==> config.mk <==
export PLATFORM = asap7
export DESIGN_NAME = canvas_writer_flat
export DESIGN_NICKNAME = d
export VERILOG_FILES = /design/src/rtl/canvas_pkg.sv /design/src/rtl/canvas_writer_if.sv /design/src/rtl/cell_addr_map.sv /design/src/rtl/canvas_writer.sv /design/src/flat_wrapper.sv
export SDC_FILE = /design/constraint.sdc
export NUM_CORES = 1
export LEC_CHECK = 0
export BUFFER_PORTS_ARGS = -buffer_cell BUFx2_ASAP7_75t_R
export CORE_ASPECT_RATIO = 1.25
export CORE_MARGIN = 1
export CORE_UTILIZATION = 61
export CORNER = BC
export DETAILED_ROUTE_END_ITERATION = 16
export MAX_ROUTING_LAYER = M5
export PLACE_DENSITY = 0.86
export REMOVE_ABC_BUFFERS = 1
export SETUP_SLACK_MARGIN = 2.0
export SLEW_MARGIN = 20
export SYNTH_ARGS = -nofsm -noshare
export SYNTH_HDL_FRONTEND = slang
export SYNTH_SLANG_ARGS = --single-unit
==> constraint.sdc <==
# times in ps, capacitances in fF
create_clock -name clk -period 410 [get_ports clk]
set_input_delay 61.5 -clock clk [delete_from_list [all_inputs] [get_ports clk]]
set_output_delay 61.5 -clock clk [all_outputs]
set_load 2 [all_outputs]
==> src/rtl/canvas_pkg.sv <==
// Grid geometry, cell-address type and writer state encoding shared by the
// canvas writer and the Game-of-Life engine.
package canvas_pkg;

    localparam int CELL_SHIFT = 3;
    localparam int GRID_W     = 80;
    localparam int GRID_H     = 60;
    localparam int GRID_CELLS = GRID_W * GRID_H;
    localparam int ADDR_W     = 13;

    typedef logic [ADDR_W-1:0] cell_addr_t;

    typedef enum logic [2:0] {
        IDLE      = 3'd0,
        DRAW_RD   = 3'd1,
        DRAW_WAIT = 3'd2,
        DRAW_WR   = 3'd3,
        CLEAR     = 3'd4
    } state_e;

    localparam cell_addr_t LAST_CELL = cell_addr_t'(GRID_CELLS - 1);

    function automatic logic is_last_cell(input cell_addr_t addr);
        return (addr == LAST_CELL);
    endfunction

endpackage

==> src/rtl/canvas_writer_if.sv <==
// Request and cell-RAM bus of the canvas writer; slave is the writer side,
// master is the drawing controller / RAM environment side.
interface canvas_writer_if;
    import canvas_pkg::*;

    logic       drawPixel;
    logic       clearCanvas;
    logic [9:0] drawX;
    logic [8:0] drawY;
    logic       mem_rdata;
    logic       mem_we;
    logic       mem_re;
    cell_addr_t mem_addr;
    logic       mem_wdata;
    logic       busy;
    logic       clear_done;
    logic [7:0] drop_cnt;

    modport slave (
        input  drawPixel, clearCanvas, drawX, drawY, mem_rdata,
        output mem_we, mem_re, mem_addr, mem_wdata, busy, clear_done, drop_cnt
    );

    modport master (
        output drawPixel, clearCanvas, drawX, drawY, mem_rdata,
        input  mem_we, mem_re, mem_addr, mem_wdata, busy, clear_done, drop_cnt
    );

endinterface

==> src/rtl/cell_addr_map.sv <==
// Pixel coordinate to Life-grid cell address; also used by the engine's
// display path, so it stays purely combinational.
module cell_addr_map
    import canvas_pkg::*;
(
    input  logic [9:0] draw_x_i,
    input  logic [8:0] draw_y_i,
    output cell_addr_t addr_o,
    output logic       in_range_o
);

    logic [9:0] cx_s;
    logic [8:0] cy_s;

    assign cx_s = draw_x_i >> CELL_SHIFT;
    assign cy_s = draw_y_i >> CELL_SHIFT;

    assign in_range_o = (cx_s < 10'(GRID_W)) && (cy_s < 9'(GRID_H));
    assign addr_o     = cell_addr_t'(cy_s) * cell_addr_t'(GRID_W) + cell_addr_t'(cx_s);

endmodule

==> src/rtl/canvas_writer.sv <==
// Turns draw/clear pulses into single-bit cell-RAM writes, with one queued draw.
// Build option: DRAW_TOGGLE_EN makes draws read-modify-write toggles.
module canvas_writer
    import canvas_pkg::*;
(
    input  logic           clk,
    input  logic           rst,
    canvas_writer_if.slave bus
);

`ifdef DRAW_TOGGLE_EN
    localparam state_e SERVE_ST = DRAW_RD;
`else
    localparam state_e SERVE_ST = DRAW_WR;
`endif

    state_e     state_q, state_d;
    cell_addr_t addr_q, addr_d;
    cell_addr_t sweep_q, sweep_d;
    logic       pend_draw_q, pend_draw_d;
    logic       keep_q, keep_d;
    logic       pend_clear_q, pend_clear_d;
    logic [7:0] drop_q, drop_d;
    logic       mem_we_q, mem_we_d;
    logic       mem_wdata_q, mem_wdata_d;
    cell_addr_t mem_addr_q, mem_addr_d;
    logic       busy_q, busy_d;
    logic       clear_done_q, clear_done_d;
`ifdef DRAW_TOGGLE_EN
    logic       mem_re_q, mem_re_d;
`endif

    cell_addr_t map_addr_s;
    cell_addr_t serve_addr_s;
    logic       in_range_s;
    logic       draw_ok_s;
    logic       draw_bad_s;
    logic       serve_s;
    logic       start_s;

    cell_addr_map u_map (
        .draw_x_i   (bus.drawX),
        .draw_y_i   (bus.drawY),
        .addr_o     (map_addr_s),
        .in_range_o (in_range_s)
    );

    assign draw_ok_s    = bus.drawPixel & in_range_s;
    assign draw_bad_s   = bus.drawPixel & ~in_range_s;
    assign serve_addr_s = draw_ok_s ? map_addr_s : addr_q;

    // Next-state, request capture and registered-output values.
    always_comb begin
        state_d      = state_q;
        addr_d       = addr_q;
        sweep_d      = sweep_q;
        pend_draw_d  = pend_draw_q;
        keep_d       = keep_q;
        pend_clear_d = pend_clear_q | bus.clearCanvas;
        drop_d       = drop_q;
        mem_we_d     = 1'b0;
        mem_wdata_d  = 1'b0;
        mem_addr_d   = '0;
        clear_done_d = 1'b0;
        serve_s      = 1'b0;
        start_s      = 1'b0;
`ifdef DRAW_TOGGLE_EN
        mem_re_d     = 1'b0;
`endif

        // keep_q marks a pending draw that must survive the next clear start:
        // it arrived together with the clear request or during a sweep.
        if (draw_ok_s) begin
            pend_draw_d = 1'b1;
            addr_d      = map_addr_s;
            keep_d      = bus.clearCanvas | (state_q == CLEAR);
        end else if (bus.clearCanvas && (state_q != CLEAR)) begin
            keep_d = 1'b0;
        end else begin
            keep_d = keep_q;
        end

        if (draw_bad_s && (drop_q != 8'hFF)) begin
            drop_d = drop_q + 8'd1;
        end else begin
            drop_d = drop_q;
        end

        case (state_q)
            IDLE, DRAW_WR: begin
                if (pend_clear_q) begin
                    start_s = 1'b1;
                end else if (bus.clearCanvas) begin
                    state_d = IDLE;
                end else if (draw_ok_s || pend_draw_q) begin
                    serve_s = 1'b1;
                end else begin
                    state_d = IDLE;
                end
            end
`ifdef DRAW_TOGGLE_EN
            DRAW_RD: begin
                state_d    = DRAW_WAIT;
                mem_addr_d = mem_addr_q;
            end
            DRAW_WAIT: begin
                state_d     = DRAW_WR;
                mem_we_d    = 1'b1;
                mem_addr_d  = mem_addr_q;
                mem_wdata_d = ~bus.mem_rdata;
            end
`endif
            CLEAR: begin
                pend_clear_d = 1'b0;
                if (bus.clearCanvas) begin
                    sweep_d    = '0;
                    mem_we_d   = 1'b1;
                    mem_addr_d = '0;
                end else if (is_last_cell(sweep_q)) begin
                    state_d      = IDLE;
                    clear_done_d = 1'b1;
                end else begin
                    sweep_d    = sweep_q + cell_addr_t'(1);
                    mem_we_d   = 1'b1;
                    mem_addr_d = sweep_q + cell_addr_t'(1);
                end
            end
            default: begin
                state_d = IDLE;
            end
        endcase

        if (start_s) begin
            state_d      = CLEAR;
            sweep_d      = '0;
            pend_clear_d = 1'b0;
            pend_draw_d  = pend_draw_q & keep_q;
            addr_d       = addr_q;
            mem_we_d     = 1'b1;
            mem_addr_d   = '0;
            mem_wdata_d  = 1'b0;
        end else if (serve_s) begin
            state_d     = SERVE_ST;
            pend_draw_d = 1'b0;
            mem_addr_d  = serve_addr_s;
`ifdef DRAW_TOGGLE_EN
            mem_re_d    = 1'b1;
`else
            mem_we_d    = 1'b1;
            mem_wdata_d = 1'b1;
`endif
        end else begin
            pend_draw_d = pend_draw_d;
        end

        busy_d = (state_d != IDLE);
    end

    // State, queued request and output registers.
    always_ff @(posedge clk) begin
        if (rst) begin
            state_q      <= IDLE;
            addr_q       <= '0;
            sweep_q      <= '0;
            pend_draw_q  <= 1'b0;
            keep_q       <= 1'b0;
            pend_clear_q <= 1'b0;
            drop_q       <= 8'd0;
            mem_we_q     <= 1'b0;
            mem_wdata_q  <= 1'b0;
            mem_addr_q   <= '0;
            busy_q       <= 1'b0;
            clear_done_q <= 1'b0;
`ifdef DRAW_TOGGLE_EN
            mem_re_q     <= 1'b0;
`endif
        end else begin
            state_q      <= state_d;
            addr_q       <= addr_d;
            sweep_q      <= sweep_d;
            pend_draw_q  <= pend_draw_d;
            keep_q       <= keep_d;
            pend_clear_q <= pend_clear_d;
            drop_q       <= drop_d;
            mem_we_q     <= mem_we_d;
            mem_wdata_q  <= mem_wdata_d;
            mem_addr_q   <= mem_addr_d;
            busy_q       <= busy_d;
            clear_done_q <= clear_done_d;
`ifdef DRAW_TOGGLE_EN
            mem_re_q     <= mem_re_d;
`endif
        end
    end

    assign bus.mem_we     = mem_we_q;
    assign bus.mem_wdata  = mem_wdata_q;
    assign bus.mem_addr   = mem_addr_q;
    assign bus.busy       = busy_q;
    assign bus.clear_done = clear_done_q;
    assign bus.drop_cnt   = drop_q;

`ifdef DRAW_TOGGLE_EN
    assign bus.mem_re = mem_re_q;
`else
    logic unused_rdata_s;
    assign unused_rdata_s = bus.mem_rdata;
    assign bus.mem_re     = 1'b0;
`endif

endmodule
==> src/flat_wrapper.sv <==
// flat-port wrapper written by rule: the top's interface ports become plain ports
module canvas_writer_flat import canvas_pkg::*;
  (clk, rst, bus_drawPixel, bus_clearCanvas, bus_drawX, bus_drawY, bus_mem_rdata, bus_mem_we, bus_mem_re, bus_mem_addr, bus_mem_wdata, bus_busy, bus_clear_done, bus_drop_cnt);
  canvas_writer_if bus_i ();
  input  logic clk;
  input  logic rst;
  input wire logic [$bits(bus_i.drawPixel)-1:0] bus_drawPixel;
  input wire logic [$bits(bus_i.clearCanvas)-1:0] bus_clearCanvas;
  input wire logic [$bits(bus_i.drawX)-1:0] bus_drawX;
  input wire logic [$bits(bus_i.drawY)-1:0] bus_drawY;
  input wire logic [$bits(bus_i.mem_rdata)-1:0] bus_mem_rdata;
  output wire logic [$bits(bus_i.mem_we)-1:0] bus_mem_we;
  output wire logic [$bits(bus_i.mem_re)-1:0] bus_mem_re;
  output wire logic [$bits(bus_i.mem_addr)-1:0] bus_mem_addr;
  output wire logic [$bits(bus_i.mem_wdata)-1:0] bus_mem_wdata;
  output wire logic [$bits(bus_i.busy)-1:0] bus_busy;
  output wire logic [$bits(bus_i.clear_done)-1:0] bus_clear_done;
  output wire logic [$bits(bus_i.drop_cnt)-1:0] bus_drop_cnt;
  assign bus_i.drawPixel = bus_drawPixel;
  assign bus_i.clearCanvas = bus_clearCanvas;
  assign bus_i.drawX = bus_drawX;
  assign bus_i.drawY = bus_drawY;
  assign bus_i.mem_rdata = bus_mem_rdata;
  assign bus_mem_we = bus_i.mem_we;
  assign bus_mem_re = bus_i.mem_re;
  assign bus_mem_addr = bus_i.mem_addr;
  assign bus_mem_wdata = bus_i.mem_wdata;
  assign bus_busy = bus_i.busy;
  assign bus_clear_done = bus_i.clear_done;
  assign bus_drop_cnt = bus_i.drop_cnt;
  canvas_writer u_core (.clk(clk), .rst(rst), .bus(bus_i));
endmodule
; After elaboration in Yosys (flattened, before gate mapping)
; Index checks and enable logic that the tools add are counted.
[totals]
ff_bits = 57
in_bits = 24
elab_cells = 77
output_inout_bits = 26
[op_classes]
n_mul = 1
addsub = 3
order_cmp = 2
n_mux = 33
n_reduce_logical = 13
bitwise = 7
eq_ne = 6
[op_table]
columns = operator, count
row1 = two-way mux 13 bit, 7
row2 = two-way mux 3 bit, 7
row3 = two-way mux 1 bit, 18
row4 = adder 13 x 1 -> 13 bit (second input constant), 1
row5 = adder 13 x 7 -> 13 bit, 1
row6 = == test 13 bit (second input constant), 1
row7 = multiplier 6 x 3 -> 9 bit (second input constant), 1
row8 = adder 8 x 1 -> 8 bit (second input constant), 1
row9 = != test 8 bit (second input constant), 1
row10 = < comparator 7 bit (second input constant), 1
row11 = < comparator 6 bit (second input constant), 1
row12 = case mux 3 bit (2 select lines), 1
row13 = nonzero test 3 bit, 2
row14 = OR reduction 3 bit, 2
row15 = OR reduction 2 bit, 2
row16 = bitwise AND 1 bit, 3
row17 = == test 3 x 2 -> 1 bit (second input constant), 1
row18 = == test 3 bit (second input constant), 1
row19 = logical AND 1 bit, 3
row20 = logical NOT 3 bit, 1
row21 = != test 3 bit (second input constant), 1
row22 = != test 2 bit (second input constant), 1
row23 = NOT 1 bit, 2
row24 = OR 1 bit, 2
row25 = other kinds (3), 3

; Longest topological paths before layout
; Gate-level depths: netlist of run 1.
[logic_depth]
depth_word = 11
ltp_mapped = 9
depth_no_buf = 9

; Modules after synthesis
; Synthesis of run 1 repeated with hierarchy kept, for this count alone.
[unflattened]
cells_unflattened = 371
area_unflattened_um2 = 45.533
[modules_own_cells]
columns = module, area_per_inst_um2, n_inst, cells_each, seq_area_each_um2
row1 = canvas_writer, 39.541, 1, 320, 16.038
row2 = cell_addr_map, 5.992, 1, 51, 0.000

; Least setup slack after synthesis of run 1
; OpenSTA, ideal clock, no wires.
[synth_path]
path_type = input to register
startpoint = input port bus_drawY[7]
endpoint = register u_core.mem_addr_q[11] (netlist: u_core.bus.mem_addr[11])
path_slack_ps = 147.5
path_buffers = 1
required_ps = 394.8
cell_stages = 8
arrival_time_ps = 247.4
setup_ps = 15.2
path_cell_list = BUFx2 XNOR2x2 OR2x2 FAx1 OA211x2 NAND2x1 XNOR2x2 AO21x1
[synth_between]
elab_chain_cells = 9
word_cells_on_any_way = 12
classes_between = add/sub: 1 / mul: 1 / order compare: 1 / mux: 6 / bitwise: 1 / reduce/logical: 2
[synth_rtl]
columns = item, line_no
row1 = start: declaration, flat_wrapper.sv:10  ; input wire logic [$bits(bus_i.drawY)-1:0] bus_drawY;
row2 = "parallel branches: the longest is 8 deep, another holds adder 13 x 7 -> 13 bit", n/a
row3 = two-way mux 13 bit *, canvas_writer.sv:142  ; end else if (serve_s) begin
row4 = end signal: assignment, canvas_writer.sv:187  ; mem_addr_q <= mem_addr_d;
row5 = end: declaration, canvas_writer.sv:26  ; cell_addr_t mem_addr_q, mem_addr_d;
; Every way passes the cells marked *.
; A chain may end at the register's enable or synchronous reset.

; Final worst setup path of run 1
[layout_path]
startpoint = register u_core.sweep_q[0]
endpoint = register u_core.sweep_q[6]
[layout_between]
elab_chain_cells = 3
word_cells_on_any_way = 6
classes_between = add/sub: 1 / eq/ne: 2 / mux: 2 / reduce/logical: 1
[layout_rtl]
columns = item, line_no
row1 = start: declaration, canvas_writer.sv:19  ; cell_addr_t sweep_q, sweep_d;
row2 = start signal: assignment, canvas_writer.sv:180  ; sweep_q <= sweep_d;
row3 = adder 13 x 1 -> 13 bit or == test 13 bit (tied branches), "canvas_writer.sv:123, canvas_pkg.sv:24"
row4 = two-way mux 13 bit or != test 2 bit (tied branches), n/a
row5 = two-way mux 13 bit or AND reduction 2 bit (tied branches), n/a
; Several ways; a longest one is shown, not always the timed one. The select of a mux whose other input is x is not followed.

==> summary.txt, run 1 <==
Status
  – Outcome: finished clean

Clock tree
  – Worst-Skew Late Latency: around 44 ps
  – CTS buffer count: 5
  – Clock root cell: BUFx2
  – Clock buffer depth: 2
  – Worst-path clk slew: around 39 ps
  – Clock tree from TritonCTS: built
  – Sink Count: 55
  – CTS Hold Buffers Added: 0
  – H-tree levels: 2
  – Cts repair resizes: 0
  – Post-CTS setup repair buffer count: 0

Placed design
  – DP Worst Slack: 116 ps
  – Port-buffer cells: a little over 40
  – Hpwl dp: approximately 520 um
  – GPL Wtd Cong: 0.575

Logic synthesis
  – Most numerous cell in the Yosys netlist: DFFHQNx1
  – Complex-gate fraction of the synthesized area: about a fifth
  – Synth top area cells: DFFHQNx1, NAND2x1, OA211x2, AO32x1, INVx1
  – Async SR Flop Fraction: 0%
  – XOR/XNOR Fraction of Synth Area: between 7 and 8%
  – Mapped cell area: 41.7 um2
  – Synthesized-area fraction occupied by adder cells: 2.59%
  – Main flop type after synthesis: DFFHQNx1
  – Largest area contributor in the netlist: DFFHQNx1
  – Yosys top cell area share: between 30 and 40%
  – Yosys cell types: 35
  – Simple-Gate Fraction of Synth Area: approximately a quarter
  – Syn avg cell area: 0.127 um2
  – Synth warn: 1
  – Main combinational cell family by area after synthesis: simple AND/OR/NAND/NOR gates
  – #FFs+latches synth: 55
  – Sequential share of the synthesized area: around 38%
  – Post-Syn Instances: about 330
  – Top cells by count, synth: DFFHQNx1, INVx1, NAND2x1, OA211x2, AO32x1

Timing
  – Final Max Slew Viols: 0
  – Achievable Freq: between 3000 and 4000 MHz
  – Minimum clock period: around 290 ps
  – Worst setup margin: around 120 ps
  – Final Hold Fails: 0
  – Final setup vio count: 0
  – TNS Setup: 0 ps
  – Worst Tran Pin Value: slightly above 100 ps
  – Slew margin rel.: about two thirds
  – Final worst path period share: between 70% and 80%
  – Unrepaired setup endpoints after global routing: no
  – Final Skew: around 5.0 ps
  – WHS: roughly 27 ps

Worst setup path
  – Crit-path cells: OR4x2 -> OR3x2 -> OR5x1 -> INVx2 -> AO21x1 -> OR2x2 -> OA211x2
  – Max FO, Critical Path: 13
  – Crit path max-delay cell type: DFFHQNx1
  – FF-to-FF Start: u_core.sweep_q[0]
  – Crit path DAT: around 320 ps
  – CP Buf/Inv Count: 1
  – CP top delay family: simple AND/OR/NAND/NOR gates
  – Worst r2r path cells: 7
  – R2r endpoint: u_core.sweep_q[6]
  – Critical Path RT: between 400 and 500 ps
  – Stages on the worst setup path: 7
  – Critical path class: register to register
  – Worst setup startpoint: u_core.sweep_q[0]
  – End of the critical path: u_core.sweep_q[6]
  – CP Launch Type: register
  – Crit. End Element: register
  – Critical Path Max Stage Delay: between 60 and 70 ps
  – R2R setup slack: 121 ps

Die
  – Core area: approximately 65 um2
  – Rows: 33
  – I/O pin count: 50
  – Starting Density: roughly 64%
  – Die Wd: 9.40 um
  – Area of the die: about 110 um2
  – Die Ht: around 11 um

Finish
  – Register area: 16.0 um2
  – Area of the multi-input gates: 22.2 um2
  – Share of layout cells above drive strength 1: between 30% and 40%
  – Fillers: 330
  – Layout area overhead: 10.6%
  – Ant diodes: 0
  – Final core utilization: a little over two thirds
  – Final nets: 390

Detailed routing
  – DRC violation count after routing: 0
  – DR pass1 iterations: 3
  – Routed length per instance: between 1.5 and 2 um
  – Via-per-instance ratio: between 6 and 7
  – Final ANT Viol Nets: 0
  – DR vias: 2868
  – WL final: between 600 and 700 um
  – 1st-iter DRT viols: 61

Power and ir drop
  – PwrDens: 9050 nW/um2
  – Flop pwr share: between 50% and 60%
  – Clock power share: ~23%
  – Sw frac: between 30 and 40%
  – Static Leakage: 29.8 nW
  – Combinational fraction of design power: between 20% and 30%
  – Internal power: ~0.29 mW
  – Overall power: about 0.42 mW
  – Peak VDD IR: 2750 uV
  – Psw: 0.126 mW

Job
  – Max_cap viols: 0

Global routing
  – Largest net degree at the start of global routing: 23
  – Global route total overflow: 0
  – Vias in the first global route: roughly 2700
  – GRT Util Overall: between 10% and 20%
  – First-pass GRT wire length: 1.15 mm

Min path
  – Worst Hold Class: input pin to register
  – Worst hold path depth: 2
## layout by cell type, fill, tap and decap left out, types with 13 or more instances in the layout
cell type   n
DFFHQNx1   55
INVx1      48
BUFx2      46
NAND2x1    38
OA211x2    20
AO32x1     18
AND3x1     16
AO21x1     15
OR2x2      14
XNOR2x2    13
## worst min-delay path by stage
stage / to / slack [ps] / from
6_report: u_core.bus.drop_cnt[7] / 27 / rst
3_3_place_gp: u_core.bus.drop_cnt[7] / 38 / u_core.bus.drop_cnt[7]
2_1_floorplan: u_core.bus.drop_cnt[7] / 37 / u_core.bus.drop_cnt[7]
5_1_grt: u_core.bus.drop_cnt[7] / 25 / rst
3_5_place_dp: u_core.bus.drop_cnt[7] / 40 / u_core.bus.drop_cnt[7]
4_1_cts: u_core.bus.drop_cnt[7] / 26 / rst
## cells by family (layout without fill, tap and decap cells)
family,after synthesis,after routing
XOR/XNOR,19,19
buffers and inverters,65,99
AO/OA/AOI/OAI,72,72
adder cells (fa/ha/maj),6,6
AND/OR/NAND/NOR,111,111
flip-flops,55,55
other,1,1
## sequential cells by signal, summed over array words and instances (netlist names)
signal	flops
u_core.addr_q	13
u_core.bus.busy	1
u_core.bus.clear_done	1
u_core.bus.drop_cnt	8
u_core.bus.mem_addr	13
u_core.bus.mem_wdata	1
u_core.keep_q	1
u_core.pend_clear_q	1
u_core.pend_draw_q	1
u_core.state_q	2
u_core.sweep_q	13
## per-layer routing
layer / GRT usage [%] / vias to the layer above / part of all wire [%] / wire length [um]
M1: - / 1160 / - / -
M2: 17.8 / 1511 / 35 / 241
M3: 18.0 / 164 / 53 / 360
M4: 1.83 / 33 / 8.1 / 55
M5: 2.23 / 0 / 3.5 / 24
M6: - / 0 / 0 / 0
M7: - / - / 0 / 0
## power groups by stage
stage	sequential [mW]	clock, mW	combinational, mW
2_1_floorplan	0.233	0	0.0782
3_3_place_gp	0.233	0	0.0950
3_5_place_dp	0.233	0	0.0960
4_1_cts	0.226	0.0949	0.0965
5_1_grt	0.227	0.101	0.101
6_report	0.226	0.0951	0.0966
## final cells by class
class / instances / share of cell area (%)
Clock buffer: 6 / 1.04
Clock inverter: 2 / 0.411
Inverter: 49 / 4.68
Multi-Input combinational cell: 208 / 48.2
Sequential cell: 55 / 34.8
Tap cell: 66 / 4.17
Tie cell: 1 / 0.0948
Timing Repair Buffer: 42 / 6.67
## per-stage QoR
step | std cells | instance area (um2)
floorplan | 313 | 40.5
global placement | 421 | 45.5
detailed placement | 421 | 45.5
CTS | 429 | 46.1
global route | 429 | 46.1
finish | 429 | 46.1
Power figures use the tool's default switching activity.
==> run 2: changes to the inputs <==
Settings changed: CORE_UTILIZATION 61 to 57, PLACE_DENSITY 0.86 to 0.81.
Clock period 410 ps to 280 ps, I/O delays scaled along.
==> summary.txt, run 2 (synthesized netlist as in run 1, its figures left out) <==
Timing
  – Final setup vio count: 0 (unchanged)
  – Final Skew: 5.27 ps (was 5.03 ps)
  – Worst Tran Pin Value: 81.2 ps (was 103 ps)
  – Minimum clock period: 263 ps (was 289 ps)
  – WHS: 8.73 ps (was 26.5 ps)
  – TNS Setup: 0 ps (unchanged)
  – Final Max Slew Viols: 0 (unchanged)
  – Final worst path period share: 93.9% (was 70.4%)
  – Unrepaired setup endpoints after global routing: no (unchanged)
  – Achievable Freq: 3800 MHz (was 3460 MHz)
  – Final Hold Fails: 0 (unchanged)
  – Slew margin rel.: 74.6% (was 67.7%)

Die
  – I/O pin count: 50 (unchanged)
  – Core area: 72.0 um2 (was 65.4 um2)
  – Rows: 35 (was 33)
  – Die Ht: 11.6 um (was 11.2 um)
  – Area of the die: 112 um2 (was 106 um2)
  – Starting Density: 58.0% (was 63.7%)
  – Die Wd: 9.65 um (was 9.40 um)

Finish
  – Layout area overhead: 12.5% (was 10.6%)
  – Fillers: 385 (was 330)
  – Ant diodes: 0 (unchanged)
  – Area of the multi-input gates: 22.2 um2 (unchanged)
  – Finished Layout Cells: 441 (was 429)
  – Final nets: 398 (was 390)
  – Share of layout cells above drive strength 1: 36.9% (was 35.5%)
  – Register area: 16.0 um2 (unchanged)
  – Most common cell after layout, fill and taps aside: DFFHQNx1 (unchanged)
  – Commonest non-fill, non-tap cells in the layout: DFFHQNx1, INVx1, BUFx2 (unchanged)

Worst setup path
  – Critical Path Max Stage Delay: 50 ps (was 61 ps)
  – Max FO, Critical Path: 13 (unchanged)
  – R2r endpoint: u_core.sweep_q[6] (unchanged)
  – Crit-path cells: OR4x2 -> OR3x2 -> OR5x1 -> INVx2 -> AO21x1 -> OR2x2 -> OA211x2 (unchanged)
  – Critical path class: register to register (unchanged)
  – CP top delay family: simple AND/OR/NAND/NOR gates (unchanged)
  – Worst setup startpoint: u_core.sweep_q[3] (was u_core.sweep_q[0])
  – Stages on the worst setup path: 7 (unchanged)
  – Crit path DAT: 301 ps (was 323 ps)
  – Crit path max-delay cell type: DFFHQNx1 (unchanged)
  – Critical Path RT: 318 ps (was 445 ps)
  – CP Buf/Inv Count: 1 (unchanged)
  – R2R setup slack: 17 ps (was 121 ps)
  – FF-to-FF Start: u_core.sweep_q[3] (was u_core.sweep_q[0])
  – CP Launch Type: register (unchanged)
  – Worst r2r path cells: 7 (unchanged)
  – Crit. End Element: register (unchanged)

Detailed routing
  – DR pass1 iterations: 2 (was 3)
  – WL M2: 251 um (was 241 um)
  – Via-per-instance ratio: 6.71 (was 6.69)
  – DR WL M3: 358 um (was 360 um)
  – DR vias: 2959 (was 2868)
  – 1st-iter DRT viols: 88 (was 61)
  – Final ANT Viol Nets: 0 (unchanged)
  – WL final: 691 um (was 681 um)
  – Routed length per instance: 1.57 um (was 1.59 um)
  – DRC violation count after routing: 0 (unchanged)
  – M4 wire length: 56 um (was 55 um)

Clock tree
  – CTS Hold Buffers Added: 0 (unchanged)
  – H-tree levels: 2 (unchanged)
  – Worst-Skew Late Latency: 44 ps (about the same)
  – Clock buffer depth: 2 (unchanged)
  – Cts repair resizes: 0 (unchanged)
  – Clock tree from TritonCTS: built (unchanged)
  – Clock root cell: BUFx2 (unchanged)
  – Worst-path clk slew: 39 ps (about the same)
  – Sink Count: 55 (unchanged)
  – Post-CTS setup repair buffer count: 0 (unchanged)
  – CTS buffer count: 5 (unchanged)

Global routing
  – First-pass GRT wire length: 1.18 mm (was 1.15 mm)
  – Top Usage Layer GRT: M3 (unchanged)
  – Vias in the first global route: 2753 (was 2690)
  – Largest net degree at the start of global routing: 20 (was 23)
  – Global route total overflow: 0 (unchanged)
  – GRT Util Overall: 10.4% (was 10.8%)
  – GR Util M4: 2.16% (was 1.83%)
  – M2 GRT Util: 16.8% (was 17.8%)
  – GRT M3 Usage: 17.3% (was 18.0%)

Min path
  – Worst Hold Class: input pin to register (unchanged)
  – Worst Hold Launch: rst (unchanged)
  – Hold EP: u_core.bus.drop_cnt[7] (unchanged)
  – Worst hold path depth: 2 (unchanged)

Power and ir drop
  – Peak VDD IR: 3420 uV (was 2750 uV)
  – PwrDens: 13100 nW/um2 (was 9050 nW/um2)
  – Static Leakage: 30.7 nW (was 29.8 nW)

Placed design
  – Hpwl dp: 530 um (was 515 um)
  – GPL Wtd Cong: 0.599 (was 0.575)
  – Port-buffer cells: 41 (unchanged)
  – Placed insts: 433 (was 421)

Job
  – Max_cap viols: 0 (unchanged)

Status
  – Outcome: finished clean (unchanged)
==> run 2: area by class of cell <==
class,count,area share (%)
multi-input cells,208,47.3
flip-flops and latches,55,34.2
repair buffers,50,8.04
inverters,49,4.60
well taps,70,4.35
clock buffers,6,1.02
clock inverters,2,0.404
tie cells,1,0.0932
==> run 2: worst register-to-register path: stages, from the launching register on <==
cell and delay, ps:
DFFHQNx1 50, OR4x2 41, OR3x2 32, OR5x1 40
INVx2 10, AO21x1 40, OR2x2 25, OA211x2 19
==> run 2: worst max path at each step <==
| stage | endpoint |
|---|---|
| floorplan | u_core.sweep_q[6] |
| global placement | u_core.bus.mem_addr[11] |
| detailed placement | u_core.bus.mem_addr[11] |
| CTS | u_core.sweep_q[6] |
| global route | u_core.sweep_q[6] |
| finish | u_core.sweep_q[6] |
==> run 2: power breakdown <==
| part | internal [mW] | total, mW | switching [mW] |
|---|---|---|---|
| registers | 0.319 | 0.330 | 0.0103 |
| clock network | 0.0392 | 0.138 | 0.0992 |
| logic | 0.0723 | 0.147 | 0.0743 |
==> run 2: layer usage <==
layer  share of wire, %  up-vias
M1                    -     1175
M2                   36     1583
M3                   52      171
M4                  8.1       30
M5                  3.5        0
M6                    0        0
M7                    0        -
==> run 2: stage by stage <==
stage	setup slack [ps]	power (mW)	instance area (um2)	util [%]
floorplan	15.4	0.455	40.5	-
global placement	20.5	0.485	46.3	64.3
detailed placement	18.3	0.487	46.3	64.3
CTS	20.9	0.614	46.9	65.2
global route	11.1	0.629	46.9	65.2
finish	17.0	0.615	46.9	65.2
==> run 3: changes to the inputs <==
Settings changed: GPL_ROUTABILITY_DRIVEN set to 0, PLACE_DENSITY 0.81 to 0.9.
==> summary.txt, run 3 (synthesized netlist as in run 1, its figures left out) <==
Worst setup path
  – CP Buf/Inv Count: 1 (unchanged)
  – R2r endpoint: u_core.sweep_q[6] (unchanged)
  – Max FO, Critical Path: 13 (unchanged)
  – Critical Path RT: 315 ps (was 318 ps)
  – Crit path DAT: 299 ps (was 301 ps)
  – Crit. End Element: register (unchanged)
  – Critical Path Max Stage Delay: 50 ps (about the same)
  – R2R setup slack: 16 ps (was 17 ps)
  – FF-to-FF Start: u_core.sweep_q[3] (unchanged)
  – Critical path class: register to register (unchanged)
  – Crit-path cells: OR4x2 -> OR3x2 -> OR5x1 -> INVx2 -> AO21x1 -> OR2x2 -> OA211x2 (unchanged)
  – CP top delay family: simple AND/OR/NAND/NOR gates (unchanged)
  – Worst r2r path cells: 7 (unchanged)
  – Crit path max-delay cell type: DFFHQNx1 (unchanged)
  – CP Launch Type: register (unchanged)

Detailed routing
  – DRC violation count after routing: 0 (unchanged)
  – DR pass1 iterations: 4 (was 2)
  – WL final: 699 um (was 691 um)
  – Routed length per instance: 1.59 um (was 1.57 um)
  – Final ANT Viol Nets: 0 (unchanged)
  – 1st-iter DRT viols: 64 (was 88)
  – DR vias: 2850 (was 2959)
  – Via-per-instance ratio: 6.46 (was 6.71)

Global routing
  – First-pass GRT wire length: 1.20 mm (was 1.18 mm)
  – Vias in the first global route: 2718 (was 2753)
  – Largest net degree at the start of global routing: 19 (was 20)
  – GRT Util Overall: 10.8% (was 10.4%)
  – Global route total overflow: 0 (unchanged)

Status
  – Outcome: finished clean (unchanged)

Timing
  – Final Skew: 4.91 ps (was 5.27 ps)
  – TNS Setup: 0 ps (unchanged)
  – Minimum clock period: 264 ps (was 263 ps)
  – Final setup vio count: 0 (unchanged)
  – Final Max Slew Viols: 0 (unchanged)
  – Achievable Freq: 3790 MHz (was 3800 MHz)
  – Worst Tran Pin Value: 84.6 ps (was 81.2 ps)
  – Unrepaired setup endpoints after global routing: no (unchanged)
  – Final Hold Fails: 0 (unchanged)
  – Slew margin rel.: 73.6% (was 74.6%)
  – Final worst path period share: 94.3% (was 93.9%)

Clock tree
  – Clock buffer depth: 2 (unchanged)
  – H-tree levels: 2 (unchanged)
  – Clock tree from TritonCTS: built (unchanged)
  – Post-CTS setup repair buffer count: 0 (unchanged)
  – Worst-path clk slew: 38 ps (was 39 ps)
  – Cts repair resizes: 0 (unchanged)
  – Worst-Skew Late Latency: 45 ps (was 44 ps)
  – Clock root cell: BUFx2 (unchanged)
  – CTS Hold Buffers Added: 0 (unchanged)
  – Sink Count: 55 (unchanged)
  – CTS buffer count: 5 (unchanged)

Power and ir drop
  – Peak VDD IR: 3720 uV (was 3420 uV)
  – Static Leakage: 30.7 nW (unchanged)
  – Overall power: 0.615 mW (about the same)
  – PwrDens: 13100 nW/um2 (about the same)

Placed design
  – Port-buffer cells: 41 (unchanged)
  – Hpwl dp: 547 um (was 530 um)

Die
  – I/O pin count: 50 (unchanged)
  – Area of the die: 112 um2 (unchanged)
  – Die Ht: 11.6 um (unchanged)
  – Core area: 72.0 um2 (unchanged)
  – Starting Density: 58.0% (unchanged)
  – Rows: 35 (unchanged)
  – Die Wd: 9.65 um (unchanged)

Min path
  – Worst hold path depth: 2 (unchanged)
  – Worst Hold Launch: rst (unchanged)
  – Worst Hold Class: input pin to register (unchanged)
  – Hold EP: u_core.bus.drop_cnt[7] (unchanged)

Finish
  – Commonest non-fill, non-tap cells in the layout: DFFHQNx1, INVx1, BUFx2 (unchanged)
  – Final nets: 398 (unchanged)
  – Area of the multi-input gates: 22.2 um2 (unchanged)
  – Most common cell after layout, fill and taps aside: DFFHQNx1 (unchanged)
  – Share of layout cells above drive strength 1: 36.9% (unchanged)
  – Layout area overhead: 12.5% (unchanged)
  – Fillers: 378 (was 385)
  – Ant diodes: 0 (unchanged)
  – Register area: 16.0 um2 (unchanged)

Job
  – Max_cap viols: 0 (unchanged)
-- run 3: final cells by class --
cell class	instances	area share, %
clock buffers	6	1.02
flip-flops and latches	55	34.2
clock inverters	2	0.404
well taps	70	4.35
inverters	49	4.60
multi-input cells	208	47.3
repair buffers	50	8.04
tie cells	1	0.0932
-- run 3: per-layer routing --
| layer | wire, um | GRT usage [%] |
|---|---|---|
| M7 | 0 | - |
| M3 | 369 | 18.0 |
| M5 | 32 | 3.10 |
| M6 | 0 | - |
| M4 | 51 | 1.97 |
| M2 | 245 | 17.0 |
-- run 3: power breakdown --
group	leakage [nW]	internal, mW	switching [mW]
clock	0.451	0.0392	0.0995
combinational	21.2	0.0725	0.0742
sequential	9.01	0.319	0.0105
total	30.7	0.431	0.184
-- run 3: worst max-delay path by stage --
| stage | startpoint | endpoint | depth (start not counted) |
|---|---|---|---|
| finish | u_core.sweep_q[3] | u_core.sweep_q[6] | 7 |
| global route | u_core.sweep_q[3] | u_core.sweep_q[6] | 7 |
| detailed placement | bus_drawY[5] | u_core.bus.mem_addr[11] | 9 |
| global placement | bus_drawY[5] | u_core.bus.mem_addr[11] | 9 |
| floorplan | u_core.sweep_q[0] | u_core.sweep_q[6] | 7 |
| CTS | u_core.sweep_q[3] | u_core.sweep_q[6] | 7 |
-- run 3: per-stage QoR --
stage	instance area, um2	hold WS, ps	cells	utilization, %	setup WS [ps]
final	46.9	8.09	441	65.2	15.9
after global routing	46.9	5.99	441	65.2	10.5
after CTS	46.9	7.02	441	65.2	17.7
after detailed placement	46.3	38.7	433	64.3	15.3
after global placement	46.3	38.9	433	64.3	20.9
after floorplan	40.5	36.7	313	-	15.4
